==> src/rtl/kp_colscan.sv <==
// kp_colscan: keypad column scanner with row synchronizer and press/release debounce.
// Define KP_AUTOREPEAT_EN to add timed auto-repeat of the held key.
module kp_colscan #(
  parameter int SCAN_DIV     = 1000,
  parameter int DEBOUNCE_CNT = 50000,
  parameter int REPEAT_DLY   = 25000000,
  parameter int REPEAT_RATE  = 5000000
) (
  input  logic       clk,
  input  logic       reset,
  input  logic [3:0] kpr,
  output logic [3:0] kpc,
  output logic [3:0] kpr_sync,
  input  logic       kphit,
  input  logic [3:0] num,
  output logic       key_valid,
  output logic [3:0] key_code,
  output logic       key_held
);
  localparam logic [1:0] SCAN = 2'd0, DEBOUNCE = 2'd1, PRESSED = 2'd2, RELEASE = 2'd3;
  localparam int DW = $clog2(SCAN_DIV);
  localparam int CW = $clog2(DEBOUNCE_CNT);
  localparam logic [DW-1:0] DIV_MAX = DW'(SCAN_DIV - 1);
  localparam logic [CW-1:0] CNT_MAX = CW'(DEBOUNCE_CNT - 1);
  logic [1:0]    state;
  logic [3:0]    sync1, cap_code;
  logic [DW-1:0] div;
  logic [CW-1:0] cnt;
  logic          stable, rep_due;
  assign stable = kphit && num == cap_code;
`ifdef KP_AUTOREPEAT_EN
  localparam int RW = $clog2(REPEAT_DLY > REPEAT_RATE ? REPEAT_DLY : REPEAT_RATE);
  localparam logic [RW-1:0] DLY_MAX  = RW'(REPEAT_DLY - 1);
  localparam logic [RW-1:0] RATE_MAX = RW'(REPEAT_RATE - 1);
  logic [RW-1:0] rcnt;
  logic          rep;
  assign rep_due = rep ? rcnt == RATE_MAX : rcnt == DLY_MAX;
  // rep marks that the first (longer) delay has elapsed; later periods use the rate
  always_ff @(posedge clk or posedge reset)
    if (reset) begin
      rcnt <= '0;
      rep  <= 1'b0;
    end else if (state != PRESSED || !kphit) begin
      rcnt <= '0;
      rep  <= 1'b0;
    end else if (rep_due) begin
      rcnt <= '0;
      rep  <= 1'b1;
    end else
      rcnt <= rcnt + 1'b1;
`else
  assign rep_due = 1'b0;
`endif
  always_ff @(posedge clk or posedge reset)
    if (reset) begin
      state     <= SCAN;
      sync1     <= 4'hF;
      kpr_sync  <= 4'hF;
      kpc       <= 4'b0111;
      div       <= '0;
      cnt       <= '0;
      cap_code  <= 4'h0;
      key_valid <= 1'b0;
      key_code  <= 4'hF;
      key_held  <= 1'b0;
    end else begin
      sync1     <= kpr;
      kpr_sync  <= sync1;
      key_valid <= 1'b0;
      case (state)
        SCAN:
          if (kphit) begin
            state    <= DEBOUNCE;
            cap_code <= num;
            cnt      <= '0;
            div      <= '0;
          end else if (div == DIV_MAX) begin
            div <= '0;
            kpc <= {kpc[0], kpc[3:1]};
          end else
            div <= div + 1'b1;
        DEBOUNCE:
          if (!stable) begin
            state <= SCAN;
            div   <= '0;
          end else if (cnt == CNT_MAX) begin
            state     <= PRESSED;
            cnt       <= '0;
            key_valid <= 1'b1;
            key_code  <= cap_code;
            key_held  <= 1'b1;
          end else
            cnt <= cnt + 1'b1;
        PRESSED:
          if (!kphit) begin
            state <= RELEASE;
            cnt   <= '0;
          end else if (rep_due)
            key_valid <= 1'b1;
        default:
          if (kphit) begin
            state <= PRESSED;
            cnt   <= '0;
          end else if (cnt == CNT_MAX) begin
            state    <= SCAN;
            cnt      <= '0;
            div      <= '0;
            key_held <= 1'b0;
          end else
            cnt <= cnt + 1'b1;
      endcase
    end
endmodule

==> config.mk <==
export PLATFORM = asap7
export DESIGN_NAME = kp_colscan
export DESIGN_NICKNAME = d
export VERILOG_FILES = /design/src/rtl/kp_colscan.sv
export SDC_FILE = /design/constraint.sdc
export NUM_CORES = 1
export LEC_CHECK = 0
export BUFFER_PORTS_ARGS = -buffer_cell BUFx2_ASAP7_75t_R
export CAP_MARGIN = 5
export CORE_MARGIN = 3
export CORE_UTILIZATION = 28
export CORNER = BC
export DETAILED_ROUTE_END_ITERATION = 8
export PLACE_DENSITY = 0.57
export SKIP_CTS_REPAIR_TIMING = 1
export SLEW_MARGIN = 20
export SYNTH_ARGS = -nofsm -noshare
export SYNTH_HDL_FRONTEND = slang
export SYNTH_SLANG_ARGS = --single-unit
==> constraint.sdc <==
# times in ps, capacitances in fF
create_clock -name clk -period 460 [get_ports clk]
set_input_delay 46 -clock clk [delete_from_list [all_inputs] [get_ports clk]]
set_output_delay 46 -clock clk [all_outputs]
set_load 5 [all_outputs]
==> asap7_excerpts/config.mk <==
# Some lines of asap7/config.mk
# A value set with ?= is a default, which the design's own settings replace.
export DONT_USE_CELLS          = *x1p*_ASAP7* *xp*_ASAP7*
export DONT_USE_CELLS          += SDF* ICG*
export IO_PLACER_H             ?= M4
export IO_PLACER_V             ?= M5
export PLACE_DENSITY ?= 0.60
export MIN_ROUTING_LAYER       ?= M2
export MIN_CLK_ROUTING_LAYER   ?= M4
export MAX_ROUTING_LAYER       ?= M7
==> asap7_excerpts/tech.lef <==
# Some lines of asap7/lef/asap7_tech_1x_201209.lef
LAYER M2
  TYPE ROUTING ;
  DIRECTION HORIZONTAL ;
  WIDTH 0.018 ;
  PITCH 0.045 0.036 ;
END M2
LAYER M3
  TYPE ROUTING ;
  DIRECTION VERTICAL ;
  PITCH 0.036 ;
  WIDTH 0.018 ;
END M3
LAYER M4
  TYPE ROUTING ;
  DIRECTION HORIZONTAL ;
  PITCH 0.048 ;
  WIDTH 0.024 ;
END M4
LAYER M5
  TYPE ROUTING ;
  DIRECTION VERTICAL ;
  PITCH 0.048 ;
  WIDTH 0.024 ;
END M5
LAYER M6
  TYPE ROUTING ;
  DIRECTION HORIZONTAL ;
  PITCH 0.064 ;
  WIDTH 0.032 ;
END M6
LAYER M7
  TYPE ROUTING ;
  DIRECTION VERTICAL ;
  PITCH 0.064 ;
  WIDTH 0.032 ;
  TYPE ROUTING ;
  DIRECTION VERTICAL ;
END M7
# Some lines of asap7/lef/asap7sc7p5t_28_R_1x_220121a.lef
SITE asap7sc7p5t
  CLASS CORE ;
  SIZE 0.054 BY 0.270 ;
END asap7sc7p5t
==> asap7_excerpts/setRC.tcl <==
# Some lines of asap7/setRC.tcl
# kohm/um and fF/um, for estimates until the routed wires are extracted.
set_layer_rc -layer M2 -resistance 4.62311E-02 -capacitance 1.84542E-01
set_layer_rc -layer M3 -resistance 3.63251E-02 -capacitance 1.53955E-01
set_layer_rc -layer M4 -resistance 2.03083E-02 -capacitance 1.89434E-01
set_layer_rc -layer M5 -resistance 1.93005E-02 -capacitance 1.71593E-01
set_layer_rc -layer M6 -resistance 1.18619E-02 -capacitance 1.76146E-01
set_layer_rc -layer M7 -resistance 1.25311E-02 -capacitance 1.47030E-01
set_wire_rc -signal -resistance 3.23151E-02 -capacitance 1.73323E-01
set_wire_rc -clock -resistance 5.13971E-02 -capacitance 1.44549E-01
==> asap7_excerpts/cells.lib <==
/* Excerpt of the cell library that the flow read, with its values unchanged. Cells: for some kinds
   of gate, the type with the most total area after synthesis of run 1. Some cells of the worst
   setup path after layout of run 1 are included. Some of that path's arcs have their delay table,
   with only the index points near the path's slews and loads. Where several tables fit an arc's
   edges, the slowest sets its delay; tables that set no delay on this path are left out. Units and
   nominal conditions, the same in each file, are given once. Other cells, attributes and tables are
   omitted. */
/* asap7/lib/NLDM/asap7sc7p5t_AO_RVT_FF_nldm_211120.lib.gz */
library (asap7sc7p5t_AO_RVT_FF_nldm_211120) {
  delay_model : table_lookup;
  capacitive_load_unit (1,ff);
  leakage_power_unit : "1pW";
  time_unit : "1ps";
  voltage_unit : "1V";
  nom_temperature : 0;
  nom_voltage : 0.77;
  operating_conditions (PVT_0P77V_0C) {
    process : 1;
    temperature : 0;
    voltage : 0.77;
  }
  lu_table_template (delay_template_7x7_x1) {
    variable_1 : input_net_transition;
    variable_2 : total_output_net_capacitance;
  }
  cell (AO21x2_ASAP7_75t_R) {
    area : 0.10206;
    pin (Y) {
      direction : output;
      function : "(A1 * A2) + (B)";
      timing () {
        related_pin : "A2";
        timing_sense : positive_unate;
        timing_type : combinational;
        cell_fall (delay_template_7x7_x1) {
          index_1 ("20, 40");
          index_2 ("5.76, 11.52");
          values ( \
            "27.6445, 34.8209", \
            "32.6052, 39.9467" \
          );
        }
      }
    }
    pin (A1) {
      direction : input;
      capacitance : 0.619635;
    }
    pin (A2) {
      direction : input;
      capacitance : 0.635558;
    }
    pin (B) {
      direction : input;
      capacitance : 0.635811;
    }
  }
  cell (AO221x2_ASAP7_75t_R) {
    area : 0.16038;
    pin (Y) {
      direction : output;
      function : "(A1 * A2) + (B1 * B2) + (C)";
      timing () {
        related_pin : "A2";
        timing_sense : positive_unate;
        timing_type : combinational;
        when : "(A1 * B1 * !B2 * !C)";
        cell_fall (delay_template_7x7_x1) {
          index_1 ("20, 40, 80");
          index_2 ("1.44, 2.88");
          values ( \
            "28.5691, 31.5249", \
            "31.7098, 34.675", \
            "36.4739, 39.5333" \
          );
        }
      }
    }
    pin (A1) {
      direction : input;
      capacitance : 0.523944;
    }
    pin (A2) {
      direction : input;
      capacitance : 0.489429;
    }
    pin (B1) {
      direction : input;
      capacitance : 0.570629;
    }
    pin (B2) {
      direction : input;
      capacitance : 0.537131;
    }
    pin (C) {
      direction : input;
      capacitance : 0.533998;
    }
  }
}
/* asap7/lib/NLDM/asap7sc7p5t_INVBUF_RVT_FF_nldm_220122.lib.gz */
library (asap7sc7p5t_INVBUF_RVT_FF_nldm_211120) {
  cell (INVx1_ASAP7_75t_R) {
    area : 0.04374;
    leakage_power () {
      value : 32.6162;
    }
    pin (Y) {
      direction : output;
      function : "!A";
    }
    pin (A) {
      direction : input;
      capacitance : 0.683716;
    }
  }
}
/* asap7/lib/NLDM/asap7sc7p5t_OA_RVT_FF_nldm_211120.lib.gz */
library (asap7sc7p5t_OA_RVT_FF_nldm_211120) {
  cell (OA21x2_ASAP7_75t_R) {
    area : 0.10206;
    leakage_power () {
      value : 118.393;
    }
    pin (Y) {
      direction : output;
      function : "(A1 * B) + (A2 * B)";
    }
    pin (A1) {
      direction : input;
      capacitance : 0.618357;
    }
    pin (A2) {
      direction : input;
      capacitance : 0.64849;
    }
    pin (B) {
      direction : input;
      capacitance : 0.636321;
    }
  }
}
/* asap7/lib/NLDM/asap7sc7p5t_SIMPLE_RVT_FF_nldm_211120.lib.gz */
library (asap7sc7p5t_SIMPLE_RVT_FF_nldm_250407) {
  lu_table_template (delay_template_7x7) {
    variable_1 : input_net_transition;
    variable_2 : total_output_net_capacitance;
  }
  cell (OR4x2_ASAP7_75t_R) {
    area : 0.11664;
    pin (Y) {
      direction : output;
      function : "(A) + (B) + (C) + (D)";
      timing () {
        related_pin : "A";
        timing_sense : positive_unate;
        timing_type : combinational;
        cell_fall (delay_template_7x7) {
          index_1 ("20, 40, 80, 160");
          index_2 ("1.44, 2.88, 5.76, 11.52");
          values ( \
            "31.5545, 34.8224, 40.0703, 48.6542", \
            "37.1811, 40.4556, 45.665, 54.2559", \
            "45.9979, 49.3401, 54.6352, 63.3856", \
            "59.3138, 62.7514, 68.1628, 76.8966" \
          );
        }
      }
    }
    pin (A) {
      direction : input;
      capacitance : 0.656953;
    }
    pin (B) {
      direction : input;
      capacitance : 0.61397;
    }
    pin (C) {
      direction : input;
      capacitance : 0.611683;
    }
    pin (D) {
      direction : input;
      capacitance : 0.629715;
    }
  }
  cell (OR5x1_ASAP7_75t_R) {
    area : 0.11664;
    pin (Y) {
      direction : output;
      function : "(A) + (B) + (C) + (D) + (E)";
      timing () {
        related_pin : "E";
        timing_sense : positive_unate;
        timing_type : combinational;
        cell_fall (delay_template_7x7) {
          index_1 ("20, 40");
          index_2 ("1.44, 2.88, 5.76");
          values ( \
            "36.968, 42.1233, 50.6051", \
            "39.3605, 44.5211, 53.0345" \
          );
        }
      }
    }
    pin (A) {
      direction : input;
      capacitance : 0.56734;
    }
    pin (B) {
      direction : input;
      capacitance : 0.522478;
    }
    pin (C) {
      direction : input;
      capacitance : 0.520474;
    }
    pin (D) {
      direction : input;
      capacitance : 0.52088;
    }
    pin (E) {
      direction : input;
      capacitance : 0.561649;
    }
  }
}
/* asap7/lib/NLDM/asap7sc7p5t_SEQ_RVT_FF_nldm_220123.lib */
library (asap7sc7p5t_SEQ_RVT_FF_nldm_220123) {
  lu_table_template (delay_template_7x7) {
    variable_1 : input_net_transition;
    variable_2 : total_output_net_capacitance;
  }
  cell (DFFASRHQNx1_ASAP7_75t_R) {
    area : 0.37908;
    leakage_power () {
      value : 190.671;
    }
    pin (QN) {
      direction : output;
      function : "IQN";
      timing () {
        related_pin : "CLK";
        timing_sense : non_unate;
        timing_type : rising_edge;
        cell_fall (delay_template_7x7) {
          index_1 ("20, 40");
          index_2 ("5.76, 11.52");
          values ( \
            "60.73, 76.2625", \
            "64.8754, 80.4174" \
          );
        }
      }
    }
    pin (CLK) {
      direction : input;
      capacitance : 0.503152;
    }
    pin (D) {
      direction : input;
      capacitance : 0.623429;
    }
    pin (RESETN) {
      direction : input;
      capacitance : 0.802909;
    }
    pin (SETN) {
      direction : input;
      capacitance : 1.16446;
    }
    ff (IQN,IQNN) {
      clear : "!SETN";
      clocked_on : "CLK";
      next_state : "!D";
      preset : "!RESETN";
    }
  }
}
== Use of the excerpt's cells after synthesis of run 1 ==
{| class="wikitable"
|+ Instances and area
! library cell !! count !! total area (um^2)
|-
| DFFASRHQNx1 || 50 || 18.954
|-
| OA21x2 || 24 || 2.449
|-
| INVx1 || 39 || 1.706
|-
| OR5x1 || 6 || 0.700
|-
| AO221x2 || 4 || 0.642
|-
| OR4x2 || 3 || 0.350
|-
| AO21x2 || 1 || 0.102
|-
| types not in the excerpt (27) || 140 || 14.434
|-
| all cells || 267 || 39.337
|}

== Worst setup path after layout of run 1, arc by arc ==
With extracted wires. A load is pins plus wire; the timer also models wire resistance, so a delay can differ from the table's value at that load.

* Kind: register -> register
* Clock arrival at the launching flip-flop: 44.3 ps

{| class="wikitable"
|+ Arcs
! library cell !! arc !! edge in and out !! input wire delay (ps) !! slew at the input (ps) !! output load (fF) !! arc delay (ps)
|-
| DFFASRHQNx1 || CLK->QN || rise->fall || 0.0 || 21.6 || 5.88 || 61.1
|-
| OR4x2 || A->Y || fall->fall || 0.6 || 42.3 || 4.72 || 44.1
|-
| OR5x1 || E->Y || fall->fall || 0.4 || 21.9 || 3.59 || 44.1
|-
| OR5x1 || E->Y || fall->fall || 0.7 || 27.7 || 3.50 || 44.7
|-
| AO21x2 || A2->Y || fall->fall || 0.4 || 27.0 || 6.36 || 29.2
|-
| AO221x2 || A2->Y || fall->fall || 2.2 || 22.9 || 0.68 || 27.4
|}

* Arrival time: 299.2 ps
* Required time: 501.2 ps
* Path slack: 202.1 ps

==> results of run 1 <==
## worst max-delay path, cell delays in order, from the launching register on
cell and delay (ps):
DFFASRHQNx1 61, OR4x2 44, OR5x1 44, OR5x1 45
AO21x2 29, AO221x2 27
## sequential cells by signal, indices dropped and copies added (netlist names)
register and count:
state 2, cap_code 4, key_code 4, kpc 4, kpr_sync 4, key_held 1, key_valid 1, sync1 4
div 10, cnt 16
## power by group
group	leakage, nW	total, mW	internal, mW	switching [mW]
Clock	0.538	0.0875	0.0316	0.0559
Combinational	14.9	0.147	0.0723	0.0749
Sequential	5.48	0.179	0.147	0.0315
## through the flow
step           power, mW  instances
6_report           0.414        428
5_1_grt            0.431        428
4_1_cts            0.416        424
3_5_place_dp       0.329        416
3_3_place_gp       0.324        415
2_1_floorplan      0.316        316
## worst paths after layout
kind	start	end	slack, ps
worst max-delay path	cnt[0]$_DFFE_PP0P_	div[7]$_DFFE_PP0P_	202
worst min-delay path	kpr[0]	sync1[0]$_DFF_PP1_	10
worst max register to register	cnt[0]$_DFFE_PP0P_	div[7]$_DFFE_PP0P_	202
worst min register to register	sync1[1]$_DFF_PP1_	kpr_sync[1]$_DFF_PP1_	31
max in group asynchronous	reset	kpr_sync[0]$_DFF_PP1_	329
min in group asynchronous	reset	cnt[1]$_DFFE_PP0P_	42
## layout by cell type (no fill, tap or decap), types with 2 or more instances in the layout
cell type    count
AND2x2           3
AND3x1          13
AND4x1           2
AO21x1          13
AO221x2          4
AO31x2           2
AOI21x1          5
BUFx2           29
BUFx3            2
BUFx4            5
DFFASRHQNx1     50
INVx1           39
NAND2x1         10
NAND3x1          2
NOR2x1          14
NOR3x1           2
OA211x2          7
OA21x2          24
OA31x2           3
OAI21x1         11
OR2x2            6
OR3x1           17
OR4x1            7
OR4x2            3
OR5x1            6
TIEHIx1         50
XOR2x2           4
## cell families (layout without fill, tap and decap cells)
| group | Yosys count | count (layout) | share of synthesized area [%] |
|---|---|---|---|
| simple gates | 88 | 88 | 21.6 |
| compound gates | 72 | 72 | 21.4 |
| buf+inv | 52 | 78 | 7.08 |
| flops | 50 | 50 | 48.2 |
| xor+xnor | 4 | 4 | 1.63 |
| other cells | 1 | 50 | 0.111 |
## layer usage
layer / global-route usage, % / up-vias / part of all wire (%)
M4: 1.35 / 23 / 6.7
M3: 5.67 / 90 / 47
M1: - / 1020 / -
M2: 6.93 / 1544 / 43
M6: 0 / 0 / 0
M7: 0 / - / 0
M5: 0.897 / 0 / 3.1
## cell type report
| class | instances | area (sq um) | share of cell area [%] |
|---|---|---|---|
| Sequential cell | 50 | 19.0 | 41.2 |
| Multi-Input combinational cell | 164 | 17.6 | 38.1 |
| Tap cell | 86 | 2.51 | 5.45 |
| Timing Repair Buffer | 31 | 2.36 | 5.13 |
| Tie cell | 50 | 2.19 | 4.75 |
| Inverter | 39 | 1.71 | 3.71 |
| Clock buffer | 6 | 0.583 | 1.27 |
| Clock inverter | 2 | 0.160 | 0.349 |
==> metrics.md, run 1 <==
| Metric | Value |
|---|---|
| Run status | finished clean |
| Final Cycle Share | 56.1% |
| Vias in the first global route | 2426 |
| WL/cell | 1.82 um |
| M2 wire length | 333 um |
| Final Util | 33.5% |
| Fillers | 672 |
| I/O Pins | 25 |
| Warnings, synthesis | 1 |
| Worst Path Max Fanout | 8 |
| DRT Wirelength | 779 um |
| Root buf cell | BUFx4 |
| Clock Latency Late Sink | 45 ps |
| Synthesized area | 39.3 sq um |
| Post-synth cell types | 34 |
| Synth top cells by count | 50 x DFFASRHQNx1, 39 x INVx1, 24 x OA21x2 |
| Global-route wire length before repair | 1260 um |
| Detail Placement HPWL | 583 um |
| Critical path class | register to register |
| Top_reg_cell synth | DFFASRHQNx1 |
| Reg clk slew, reported paths | 22 ps |
| Largest net degree at the start of global routing | 25 |
| Sequential share of the synthesized area | 48.2% |
| Fin crit period | 258 ps |
| Routed via count | 2677 |
| ANT cells | 0 |
| Most frequent cell after synthesis | DFFASRHQNx1 |
| Remaining DRCs | 0 |
| Async SR Flop Fraction | 100% |
| Worst-Margin Slew | 176 ps |
| Top cell type's share of synthesized area | 48.2% |
| Starting Density | 28.7% |
| VDD IR-drop max | 2.86 mV |
| Fin area | 46.0 sq um |
| Pwr dens | 8990 nW/um^2 |
| Critical path data required time | 501 ps |
| Die span in x | 17.9 um |
| Die ar. | 319 sq um |
| GR Util All Layers | 3.04% |
| #FFs+latches synth | 50 |
| Vias per cell | 6.25 |
| Setup violators final | 0 |
| Clock sinks | 50 |
| CP Capture Type | register |
| Final Hold Fails | 0 |
| Mapped Cells | 267 |
| Floorplan Core Area | 137 sq um |
| Initial DRT Pass Iterations | 2 |
| Placement Cell Area | 45.0 sq um |
| Slew headroom | 45.1% |
| Max Slew Vio Count | 0 |
| GPL Wtd Cong | 0.517 |
| Port Buffer Count | 24 |
| Critical path data arrival time | 299 ps |
| M3 Routed Length | 369 um |
| Hold path depth | 2 |
| Synthesized area per cell | 0.147 sq um |
| Setup TNS | 0 ps |
| Max_cap viols | 0 |
| Grt total ovfl | 0 |
| Area growth, synth to finish | 17.0% |
| Worst Clk Skew | 2.66 ps |
| Leak | 20.9 nW |
| RSZ-0062 raised after global routing | false |
| Hold slack | 9.70 ps |
| Nets@finish | 352 |
| Htree depth | 2 |
| Final WS setup | 202 ps |
| F_max | 3880 MHz |
| Synth area leaders | DFFASRHQNx1 48%, OA21x2 6.2%, INVx1 4.3%, OR3x1 3.8%, OAI21x1 3.3% |
| Deepest clock path buffer count | 2 |
| Die Height | 17.9 um |
| Worst min path class | primary input to register |
| CTS buffer count | 5 |
| M4 WL | 52 um |
| Dpl ws | 204 ps |
| Initial DRC count | 84 |
| Yosys top cell by area | DFFASRHQNx1 |
| Worst Setup Start Kind | register |
| ANT nets after route | 0 |
| Share of cells above drive strength 1 | 28.9% |
| TritonCTS clock tree | done |
| Reg2Reg Depth | 5 |
| FP Rows | 43 |
Note: power is estimated with default switching activity, not from simulation.
==> run 2, diff against run 1 <==
--- a/config.mk
+++ b/config.mk
@@ -5,13 +5,14 @@
 export SDC_FILE = /design/constraint.sdc
 export NUM_CORES = 1
 export LEC_CHECK = 0
+export ABC_AREA = 1
 export BUFFER_PORTS_ARGS = -buffer_cell BUFx2_ASAP7_75t_R
 export CAP_MARGIN = 5
 export CORE_MARGIN = 3
 export CORE_UTILIZATION = 28
 export CORNER = BC
 export DETAILED_ROUTE_END_ITERATION = 8
-export PLACE_DENSITY = 0.57
+export PLACE_DENSITY = 0.56
 export SKIP_CTS_REPAIR_TIMING = 1
 export SLEW_MARGIN = 20
 export SYNTH_ARGS = -nofsm -noshare
==> constraint.sdc (replaced) <==
# times in ps, capacitances in fF
create_clock -name clk -period 240 [get_ports clk]
set_input_delay 24 -clock clk [delete_from_list [all_inputs] [get_ports clk]]
set_output_delay 24 -clock clk [all_outputs]
set_load 5 [all_outputs]
==> run 2 against run 1 <==
Effect of this change: wire length is 3.9% lower; final cell count is 19% higher; largest power group is now combinational logic; worst hold slack worse by 6.2 ps; non-clock buffer count is 15 higher; via count is 2.8% higher; critical path depth is 1 higher; synthesized cell count is 21% higher.
==> metrics.md, run 2 <==
| Metric | Value |
|---|---|
| Run status | finished clean |
| Area growth, synth to finish | 18.2% |
| Max reg flops | 16 (unchanged) |
| Die Height | 18.7 um (+4.6%) |
| DRT Wirelength | 749 um (-3.9%) |
| I/O Pins | 25 (unchanged) |
| Worst min path class | primary input to register |
| Most common library cell in the layout ignoring fill and taps | NAND2x1 |
| RSZ-0062 raised after global routing | false |
| Yosys top cell by area | DFFASRHQNx1 |
| Clock Latency Late Sink | 45 ps (about the same) |
| Vias in the first global route | 2618 (+7.9%) |
| Fin crit period | 218 ps (-40.0 ps) |
| Die ar. | 349 sq um (+9.5%) |
| FP Rows | 46 (+7.0%) |
| Hold path depth | 3 (+1) |
| Global Route M3 Usage | 5.52% (-0.15 points) |
| Port Buffer Count | 24 (unchanged) |
| Most frequent cell after synthesis | NAND2x1 |
| Die span in x | 18.7 um (+4.6%) |
| Clock sinks | 50 (unchanged) |
| Async SR Flop Fraction | 100% (unchanged) |
| CP Capture Type | register |
| Floorplan Core Area | 157 sq um (+14%) |
| Worst Clk Skew | 3.36 ps (+0.698 ps) |
| WL/cell | 1.47 um (-19%) |
| Initial DRT Pass Iterations | 2 (unchanged) |
| M2 global-route usage | 5.42% (-1.5 points) |
| Vias per cell | 5.38 (-14%) |
| Nets@finish | 429 (+22%) |
| #FFs+latches synth | 50 (unchanged) |
| Global-route wire length before repair | 1220 um (-3.0%) |
| F_max | 4590 MHz (+18%) |
| Top_reg_cell synth | DFFASRHQNx1 |
| Starting Density | 28.7% (+0.038 points) |
| Largest net degree at the start of global routing | 29 (+16%) |
| Warnings, synthesis | 1 (unchanged) |
| Worst Setup Start Kind | register |
| VDD IR-drop max | 4.25 mV (+48%) |
| Commonest non-fill, non-tap cells in the layout | 60 x NAND2x1, 51 x INVx1, 50 x DFFASRHQNx1, 50 x TIEHIx1, 42 x BUFx2 |
| Synthesized area | 45.0 sq um (+14%) |
| Slew headroom | 76.6% (+31 points) |
| Grt total ovfl | 0 (unchanged) |
| Largest register by flop count | cnt |
| Initial DRC count | 42 (-50%) |
| Largest registers | cnt x16, div x10 |
| Sequential share of the synthesized area | 42.1% (-6.1 points) |
| Leak | 24.9 nW (+19%) |
| Worst Path Max Fanout | 13 (+5) |
| Remaining DRCs | 0 (unchanged) |
| Reg clk slew, reported paths | 22 ps (about the same) |
| Top cell type's share of synthesized area | 42.1% (-6.1 points) |
| TritonCTS clock tree | done |
| GPL Wtd Cong | 0.489 (-5.5%) |
| Critical path class | register to register |
| Setup violators final | 0 (unchanged) |
| Detail Placement HPWL | 573 um (-1.7%) |
| Synth area leaders | DFFASRHQNx1 42%, NAND2x1 12%, OAI21x1 10%, XOR2x2 5.3%, INVx1 5.0% |
| Routed via count | 2751 (+2.8%) |
| Mapped Cells | 324 (+21%) |
| Post-synth cell types | 29 (-15%) |
| Placement Cell Area | 51.1 sq um (+14%) |
| Deepest clock path buffer count | 2 (unchanged) |
| Max_cap viols | 0 (unchanged) |
| Share of cells above drive strength 1 | 22.9% (-6.0 points) |
| M4 usage | 1.39% (+0.038 points) |
| ANT cells | 0 (unchanged) |
| Critical path data required time | 271 ps (-230 ps) |
| Max Slew Vio Count | 0 (unchanged) |
| Final Hold Fails | 0 (unchanged) |
| Root buf cell | BUFx4 |
| Synth top cells by count | 60 x NAND2x1, 51 x INVx1, 50 x DFFASRHQNx1 |
| Fin area | 53.2 sq um (+16%) |
| GR Util All Layers | 2.73% (-0.31 points) |
| Critical path data arrival time | 249 ps (-50 ps) |
| Pwr dens | 16700 nW/um^2 (+86%) |
| CTS buffer count | 5 (unchanged) |
| Worst-Margin Slew | 74.9 ps (-101 ps) |
| Final Cycle Share | 90.8% (+35 points) |
| ANT nets after route | 0 (unchanged) |
| Busiest grt layer | M3 |
| Htree depth | 2 (unchanged) |
| Reg2Reg Depth | 6 (+1) |
| Setup TNS | 0 ps (unchanged) |
| Synthesized area per cell | 0.139 sq um (-5.7%) |
[run 2: changes by cell type in the layout (fill, tap and decap cells not counted), sizes merged, moves of 11 or more]
cell,previous run,this run
XOR2,4,15
NOR2,14,27
NAND2,10,63
OAI21,11,40
OR3,18,2
BUF,37,53
INV,41,59
OA21,24,2
[run 2: final timing paths]
| check | slack (ps) | start | endpoint |
|---|---|---|---|
| max | 22 | state[1]$_DFFE_PP0P_ | cnt[13]$_DFFE_PP0P_ |
| min | 4 | num[0] | cap_code[0]$_DFFE_PP0P_ |
| max reg2reg | 22 | state[1]$_DFFE_PP0P_ | cnt[13]$_DFFE_PP0P_ |
| min reg2reg | 31 | sync1[1]$_DFF_PP1_ | kpr_sync[1]$_DFF_PP1_ |
| max in group asynchronous | 191 | reset | key_code[0]$_DFFE_PP1P_ |
| min in group asynchronous | 9 | reset | cnt[7]$_DFFE_PP0P_ |
[run 2: metrics by stage]
| step | std cells | util (%) | worst slack (ps) | hold slack, ps | total power, mW |
|---|---|---|---|---|---|
| floorplan | 373 | - | 42.3 | 14.0 | 0.716 |
| global placement | 486 | 32.6 | 29.3 | 25.3 | 0.707 |
| detailed placement | 486 | 32.6 | 26.3 | 25.2 | 0.709 |
| CTS | 494 | 33.1 | 21.7 | -26.4 | 0.892 |
| global route | 511 | 33.9 | 13.4 | 1.96 | 0.925 |
| finish | 511 | 33.9 | 22.0 | 3.53 | 0.889 |
[run 2: worst max-delay path: stages, from the launching register on]
cell and delay (ps):
DFFASRHQNx1 60, AND3x1 30, AO21x1 22, AO21x1 34, BUFx3 33, NAND2x1 13
OAI21x1 7
[run 2: layout make-up]
cell class	instances	area (sq um)
fill	767	104
multi-input combinational	207	22.3
sequential	50	19.0
timing repair buffer	46	3.54
tap	92	2.68
inverter	58	2.67
tie	50	2.19
clock buffer	7	0.758
clock inverter	1	0.102
[run 2: report_power, final]
group	internal [mW]	leakage, nW	switching [mW]	total, mW
Combinational	0.145	19.0	0.255	0.400
Sequential	0.254	5.25	0.0510	0.305
Clock	0.0778	0.658	0.107	0.185
[run 2: cells by family after synthesis]
group                     synth area share [%]
other                                   0.0972
buffers and inverters                     8.26
and+or+nand+nor                           26.9
xor gates and xnor gates                  6.41
DFF                                       42.1
AOI/OAI and AO/OA                         16.2
[run 2: metal layers]
metal	up-vias	wire [um]	part of all wire (%)
M6	0	0	0
M1	1139	-	-
M7	-	0	0
M2	1538	299	40
M4	22	43	5.7
M5	0	25	3.3
M3	52	381	51
